<file path="src/rtl/risc_pkg.sv">
// Shared encodings for the multicycle controller: state codes, datapath
// select codes and the opcode map, plus the DECODE dispatch function.
package risc_pkg;

    typedef enum logic [3:0] {
        ST_IDLE     = 4'd0,
        ST_FETCH    = 4'd1,
        ST_DECODE   = 4'd2,
        ST_EXEC_R   = 4'd3,
        ST_WB_R     = 4'd4,
        ST_MEM_ADDR = 4'd5,
        ST_MEM_RD   = 4'd6,
        ST_WB_LD    = 4'd7,
        ST_MEM_WR   = 4'd8,
        ST_BRANCH   = 4'd9,
        ST_JUMP     = 4'd10,
        ST_HALTED   = 4'd11,
        ST_ERROR    = 4'd12
    } state_t;

    localparam logic [1:0] ALU_ADD   = 2'b00;
    localparam logic [1:0] ALU_SUB   = 2'b01;
    localparam logic [1:0] ALU_RTYPE = 2'b10;

    localparam logic [1:0] SRCB_REGB = 2'b00;
    localparam logic [1:0] SRCB_TWO  = 2'b01;
    localparam logic [1:0] SRCB_IMM  = 2'b10;

    localparam logic [1:0] PCSRC_ALU    = 2'b00;
    localparam logic [1:0] PCSRC_ALUOUT = 2'b01;
    localparam logic [1:0] PCSRC_JUMP   = 2'b10;

    localparam logic [3:0] OP_LD       = 4'b0000;
    localparam logic [3:0] OP_ST       = 4'b0001;
    localparam logic [3:0] OP_RTYPE_LO = 4'b0010;
    localparam logic [3:0] OP_RTYPE_HI = 4'b1001;
    localparam logic [3:0] OP_BEQ      = 4'b1011;
    localparam logic [3:0] OP_BNE      = 4'b1100;
    localparam logic [3:0] OP_JMP      = 4'b1101;
    localparam logic [3:0] OP_HALT     = 4'b1111;

    // Reserved opcodes (1010, 1110) fall through to ERROR.
    function automatic state_t decode_next(input logic [3:0] op);
        case (op)
            OP_LD, OP_ST:   decode_next = ST_MEM_ADDR;
            OP_BEQ, OP_BNE: decode_next = ST_BRANCH;
            OP_JMP:         decode_next = ST_JUMP;
            OP_HALT:        decode_next = ST_HALTED;
            default:        decode_next = (op >= OP_RTYPE_LO && op <= OP_RTYPE_HI)
                                          ? ST_EXEC_R : ST_ERROR;
        endcase
    endfunction

endpackage

</file>
<file path="src/rtl/mc_ack_timer.sv">
// Memory-acknowledge wait counter; expired flags the last cycle a pending
// request may still be acknowledged before the controller gives up.
module mc_ack_timer #(
    parameter int ACK_TIMEOUT = 16
) (
    input  logic clk,
    input  logic rst,
    input  logic clear,
    input  logic count_en,
    output logic expired
);

    localparam logic [7:0] LIMIT = 8'(ACK_TIMEOUT - 1);

    logic [7:0] count;

    always_ff @(posedge clk or posedge rst) begin
        if (rst) begin
            count <= 8'd0;
        end else if (clear) begin
            count <= 8'd0;
        end else if (count_en) begin
            count <= count + 8'd1;
        end
    end

    assign expired = (count == LIMIT);

endmodule

</file>
<file path="src/rtl/multicycle_ctrl.sv">
// Multicycle RISC control unit: registered state, outputs decoded from the
// current state (ir_write/pc_write in FETCH and pc_write in BRANCH are gated).
module multicycle_ctrl
    import risc_pkg::*;
#(
    parameter int ACK_TIMEOUT = 16
) (
    input  logic       clk,
    input  logic       rst,
    input  logic [3:0] opcode,
    input  logic       zero,
    input  logic       mem_ack,
    output logic [1:0] alu_op,
    output logic       alu_src_a,
    output logic [1:0] alu_src_b,
    output logic       pc_write,
    output logic [1:0] pc_src,
    output logic       ir_write,
    output logic       mem_req,
    output logic       mem_we,
    output logic       iord,
    output logic       reg_write,
    output logic       mem_to_reg,
    output logic       halted,
    output logic       err,
    output logic [3:0] state
);

    state_t cur;
    logic   in_wait;
    logic   expired;

    // The counter is held at zero outside the wait states, so it always
    // starts from zero on entry; an ack also zeroes it as the state is left.
    assign in_wait = (cur == ST_FETCH) || (cur == ST_MEM_RD) || (cur == ST_MEM_WR);

    mc_ack_timer #(.ACK_TIMEOUT(ACK_TIMEOUT)) u_timer (
        .clk      (clk),
        .rst      (rst),
        .clear    (~in_wait | mem_ack),
        .count_en (in_wait & ~mem_ack),
        .expired  (expired)
    );

    always_ff @(posedge clk or posedge rst) begin
        if (rst) begin
            cur <= ST_IDLE;
        end else begin
            case (cur)
                ST_IDLE:     cur <= ST_FETCH;
                ST_FETCH:    if (mem_ack) cur <= ST_DECODE;
                             else if (expired) cur <= ST_ERROR;
                ST_DECODE:   cur <= decode_next(opcode);
                ST_EXEC_R:   cur <= ST_WB_R;
                ST_WB_R:     cur <= ST_FETCH;
                ST_MEM_ADDR: cur <= (opcode == OP_ST) ? ST_MEM_WR : ST_MEM_RD;
                ST_MEM_RD:   if (mem_ack) cur <= ST_WB_LD;
                             else if (expired) cur <= ST_ERROR;
                ST_WB_LD:    cur <= ST_FETCH;
                ST_MEM_WR:   if (mem_ack) cur <= ST_FETCH;
                             else if (expired) cur <= ST_ERROR;
                ST_BRANCH:   cur <= ST_FETCH;
                ST_JUMP:     cur <= ST_FETCH;
                ST_HALTED:   cur <= ST_HALTED;
                ST_ERROR:    cur <= ST_ERROR;
                default:     cur <= ST_ERROR;
            endcase
        end
    end

    always_comb begin
        alu_op     = ALU_ADD;
        alu_src_a  = 1'b0;
        alu_src_b  = SRCB_REGB;
        pc_write   = 1'b0;
        pc_src     = PCSRC_ALU;
        ir_write   = 1'b0;
        mem_req    = 1'b0;
        mem_we     = 1'b0;
        iord       = 1'b0;
        reg_write  = 1'b0;
        mem_to_reg = 1'b0;
        halted     = 1'b0;
        err        = 1'b0;
        case (cur)
            ST_FETCH: begin
                mem_req   = 1'b1;
                alu_src_b = SRCB_TWO;
                ir_write  = mem_ack;
                pc_write  = mem_ack;
            end
            ST_DECODE:   alu_src_b = SRCB_IMM;
            ST_EXEC_R: begin
                alu_src_a = 1'b1;
                alu_op    = ALU_RTYPE;
            end
            ST_WB_R:     reg_write = 1'b1;
            ST_MEM_ADDR: begin
                alu_src_a = 1'b1;
                alu_src_b = SRCB_IMM;
            end
            ST_MEM_RD: begin
                mem_req = 1'b1;
                iord    = 1'b1;
            end
            ST_WB_LD: begin
                reg_write  = 1'b1;
                mem_to_reg = 1'b1;
            end
            ST_MEM_WR: begin
                mem_req = 1'b1;
                mem_we  = 1'b1;
                iord    = 1'b1;
            end
            ST_BRANCH: begin
                alu_src_a = 1'b1;
                alu_op    = ALU_SUB;
                pc_src    = PCSRC_ALUOUT;
                pc_write  = ((opcode == OP_BEQ) & zero) | ((opcode == OP_BNE) & ~zero);
            end
            ST_JUMP: begin
                pc_write = 1'b1;
                pc_src   = PCSRC_JUMP;
            end
            ST_HALTED:   halted = 1'b1;
            ST_ERROR:    err = 1'b1;
            default:     ;
        endcase
    end

    assign state = cur;

endmodule

</file>
<file path="config.mk">
export PLATFORM = ihp-sg13g2
export DESIGN_NAME = multicycle_ctrl
export DESIGN_NICKNAME = d
export VERILOG_FILES = /design/src/rtl/risc_pkg.sv /design/src/rtl/mc_ack_timer.sv /design/src/rtl/multicycle_ctrl.sv
export SDC_FILE = /design/constraint.sdc
export NUM_CORES = 1
export LEC_CHECK = 0
export ABC_AREA = 1
export ABC_CLOCK_PERIOD_IN_PS = 1450
export BUFFER_PORTS_ARGS = -buffer_cell sg13g2_buf_2
export CAP_MARGIN = 30
export CORE_AREA = 22 22 85 88
export DETAILED_ROUTE_END_ITERATION = 7
export DIE_AREA = 0 0 107 110
export GPL_ROUTABILITY_DRIVEN = 0
export PLACE_DENSITY = 0.71
export RECOVER_POWER = 25
export SYNTH_ARGS = -nofsm -noshare
export SYNTH_HDL_FRONTEND = slang
export SYNTH_HIERARCHICAL = 1
export SYNTH_SLANG_ARGS = --single-unit
</file>
<file path="constraint.sdc">
create_clock -name clk -period 1.45 [get_ports clk]
set_clock_uncertainty 0.1 [all_clocks]
set_input_delay 0.2175 -clock clk [delete_from_list [all_inputs] [get_ports clk]]
set_output_delay 0.2175 -clock clk [all_outputs]
set_load 0.02 [all_outputs]
</file>
# Word level (Yosys, flattened, before mapping)
# Cells that the tools add are included.
[totals]
out_inout_bits = 20
input_bits = 8
register_bits = 12
[op_classes]
n_lt_le_gt_ge = 2
bitwise = 8
muxes = 23
n_eq_ne = 18
reduce_logical = 14
add_sub_neg = 1
[op_table]
columns = ["operator", "n"]
rows = [
  ["$eq 4x4->1 const B", 9],
  ["$pmux 4 s8", 1],
  ["$mux 4", 6],
  ["$eq 4x3->1 const B", 4],
  ["$mux 8", 2],
  ["$pmux 4 s4", 1],
  ["$pmux 2 s2", 3],
  ["$reduce_or 2->1", 5],
  ["$mux 1", 9],
  ["$add 8x1->8 const B", 1],
  ["$eq 4x1->1 const B", 2],
  ["$eq 4x2->1 const B", 2],
  ["$eq 8x4->1 const B", 1],
  ["$logic_not 4->1", 2],
  ["$reduce_or 3->1", 2],
  ["$reduce_or 5->1", 1],
  ["$ge 4x2->1 const B", 1],
  ["$le 4x4->1 const B", 1],
  ["$and 1x1->1", 3],
  ["$not 1->1", 3],
  ["$pmux 1 s3", 1],
  ["$logic_or 1x1->1", 2],
  ["$or 1x1->1", 2],
  ["$reduce_bool 2->1", 1],
  ["$logic_and 1x1->1", 1],
]

# Logic depth before layout (Yosys ltp)
[logic_depth]
word_depth = 6
depth_mapped = 13
depth_no_buf = 13

# Cells and area by module
# Netlist, hierarchy kept.
[modules_own_cells]
columns = ["mod", "n_inst", "area_each_um2", "cells_per_inst"]
rows = [
  ["multicycle_ctrl", 1, 1068.7, 112],
  ["mc_ack_timer", 1, 751.2, 49],
]

# Worst setup path after synthesis
# Ideal clock, no wire load.
[synth_timing]
kind = "register to register"
startpoint = "reg cur[3], in the netlist state[3]"
endpoint = "reg u_timer.count[7]"
stages_incl_launch_ff = 11
setup_slack_ns = -0.018
arrival_ns = 1.250
cell_sequence = "dfrbpq_1 -> nand2_2 -> nor2_2 -> nor2_2 -> nand2_2 -> nand2_2 -> inv_1 -> nor2_2 -> nor3_2 -> nand4_1 -> nor2b_1"
[synth_via]
elab_chain_len = 6
word_cells_on_any_way = 10
classes_between = "3 x eq/ne; 1 x mux; 3 x bitwise; 3 x reduce/logical"
[synth_lines]
columns = ["element", "line_no", "text"]
rows = [
  ["start, declared", "multicycle_ctrl.sv:29", "state_t cur;"],
  ["start signal, assigned", "multicycle_ctrl.sv:53", "ST_DECODE: cur <= decode_next(opcode);"],
  ["start signal, assigned", "multicycle_ctrl.sv:56", "ST_MEM_ADDR: cur <= (opcode == OP_ST) ? ST_MEM_WR : ST_MEM_RD;"],
  ["$eq 4x1->1 / $eq 4x3->1 (equally long branches)", "multicycle_ctrl.sv:35", "assign in_wait = (cur == ST_FETCH) || (cur == ST_MEM_RD) || (cur == ST_MEM_WR);"],
  ["$logic_or 1x1->1", "multicycle_ctrl.sv:35", ""],
  ["$logic_or 1x1->1 (*)", "multicycle_ctrl.sv:35", ""],
  ["$not 1->1", "multicycle_ctrl.sv:40", ".clear (~in_wait | mem_ack),"],
  ["$or 1x1->1", "multicycle_ctrl.sv:40", ""],
  ["$mux 8 / $reduce_bool 2->1 (equally long branches)", "--", ""],
  ["end signal, assigned", "mc_ack_timer.sv:23", "count <= count + 8'd1;"],
  ["end, declared", "mc_ack_timer.sv:15", "logic [7:0] count;"],
]
# Mark *: on every way between the ends. The rest lies on a longest branch, timed or not.
# A chain may end at the register's enable or synchronous reset.

# Worst setup path in the final report
[layout_timing]
startpoint = "reg cur[3], in the netlist state[3]"
endpoint = "out pc_write"
[layout_via]
elab_chain_len = 2
word_cells_on_any_way = 4
classes_between = "3 x eq/ne; 1 x mux"
[layout_lines]
columns = ["element", "line_no", "text"]
rows = [
  ["$eq 4x4->1 / $eq 4x1->1 (equally long branches)", "multicycle_ctrl.sv:85", "case (cur)"],
  ["$pmux 1 s3 (*)", "multicycle_ctrl.sv:85", ""],
  ["end, declared", "multicycle_ctrl.sv:16", "output logic pc_write,"],
]
# Marked as above.

==> reports/metrics.yaml <==
run_status:
  status: "complete, no violations"
grt:
  antenna_found_initial: 0
  grt_overflow_total: 0
  grt_max_degree: 9
  grt_pass1_wl_um: 6180
  track_usage: 0.0464
  grt_pass1_vias: 1055
place:
  numPlacedInstances: 190
  dp_hpwl_um: 3170
  port_buffers: 27
  pre_cts_slack_ns: 0.0542
route:
  first_pass_iters: 4
  wl_per_cell_um: 19.4
  drt_iter0_drc: 31
  drcViolationCount: 0
  drt-total-wl_um: 3820
  antenna_left: 0
  viasPerCell: 5.16
  dr_total_vias: 1016
die:
  die_y_um: 110
  num_rows: 17
  dieArea_um2: 11800
  design.core.area_um2: 4040
  die_w_um: 107
  tap-cell-count: 0
  start_util: 0.450
  pin_count: 28
power:
  p_leak_nw: 124
  power_density_nw_per_um2: 715
  power.total_mw: 1.54
  ir_drop_mv: 12.4
timing:
  finalHoldViolCount: 0
  slew_headroom: 0.857
  drv_fanout: 0
  worst_slack_ns: 0.0960
  worstMarginPinSlew_ns: 0.358
  slew_violations: 0
  setup_viol: 0
  period_share: 0.934
  finalCriticalPeriod_ns: 1.35
  fmax_ghz: 0.739
cells_and_area:
  syn_to_final_growth_pct: 17.9
  layout_common_cells: "nand2_1, buf_2, nor2_1"
  fin_cells: 197
  final_common_cell: "nand2_1"
  layout-drive-gt1-share: 0.325
  fin_nets: 206
  antenna_cells: 0
worst_hold_path:
  hp-start: "mem_ack"
  hold_path_class: "input pin to flop"
synthesis:
  ys_seq_area_frac: 0.323
  synth_area_per_cell_um2: 11.3
  yosysWarnings: 4
  yosys_register_bits: 12
  ys_types: 21
  synthesis.nets: 169
  synth_top_area_frac: 0.323
  yosys.area.top_type: "dfrbpq_1"
  syn_area_um2: 1820
  ys_top_cells_by_area: "dfrbpq_1, nand2_1, nor2_1, inv_1, nor2_2"
  synthCells: 161
worst_setup_path:
  crit_path_end_kind: "output pin"
  startpoint_type: "flop"
  rr_startpoint: "state[3]"
  critPathKind: "flop to output pin"
  critPathArrivalTime_ns: 1.04
  startpoint: "state[3]"
  crit_path_max_fanout: 5
  cp.required_ns: 1.13
clock_tree:
  cts.sinks: 12
  insertion_delay_ns: 0.17
  cts_inserted_buffers: 3
  path_clk_slew_ns: 0.07
  clockRootBuffer: "buf_2"
  cts_hold_buffers: 0
  cts_tree: "built"
  h-tree-depth: 1
  ctsLongestPathBuffers: 2
run:
  cap_violations: 0
cells by family after synthesis:
family / count (synthesis) / share of synthesized area
flip-flops: 12 / 0.323
buffers and inverters: 30 / 0.0987
AND/OR/NAND/NOR: 105 / 0.503
AO/OA/AOI/OAI: 13 / 0.0668
XOR/XNOR: 1 / 0.00798
registers in the layout, summed over array words and instances (netlist names):
register       flops
state              4
u_timer/count      8
report_power, final:
part	switching (mW)	internal, mW
combinational	0.534	0.285
sequential	0.0599	0.542
clock	0.0656	0.0491
total	0.659	0.876
critical path, stage by stage (launching register included):
cell	delay, ns
dfrbpq_2	0.22
buf_1	0.08
nor2_2	0.06
buf_1	0.14
nand3_1	0.15
inv_2	0.05
nor2_1	0.04
nand2_1	0.04
buf_2	0.10
stage by stage:
stage	hold slack, ns	util	area [µm²]	setup TNS (ns)
floorplan	0.187	-	1820	0
global placement	0.200	0.515	2080	0
detailed placement	0.212	0.515	2080	0
CTS	0.223	0.524	2120	0
global route	0.241	0.531	2150	-0.00236
finish	0.224	0.531	2150	0
final timing paths:
kind	to	slack (ns)	cells past startpoint
max in group asynchronous	u_timer/count[4]	0.89	2
max	pc_write	0.1	8
min in group asynchronous	state[3]	0.24	2
max reg2reg	u_timer/count[7]	0.11	11
min	state[3]	0.22	4
min reg2reg	u_timer/count[1]	0.24	2
layout make-up:
cell class,instances,area [µm²]
fill,264,1890
multi-input combinational,119,1060
sequential,12,595
timing repair buffer,33,287
inverter,29,174
clock buffer,4,34.5
per-layer routing:
metal	vias to the layer above	part of all wire	wire [µm]	GRT usage
Metal1	576	-	-	-
Metal2	436	0.59	2240	0.121
Metal3	4	0.41	1570	0.0701
Metal4	0	0.0039	15	0
Metal5	-	0	0	0
synthesized netlist by cell type (all sizes together):
master,n
a21o,1
a21oi,10
and3,2
buf,1
dfrbpq,12
inv,29
nand2,45
nand2b,2
nand3,6
nand4,2
nor2,34
nor2b,2
nor3,11
nor4,1
o21ai,2
xor2,1
timing repair:
item                                    4_1_cts  5_1_grt
gates resized for setup                       0        5
setup buffers                                 0        3
endpoints found under the setup margin        0        5
Power figures use the tool's default switching activity.
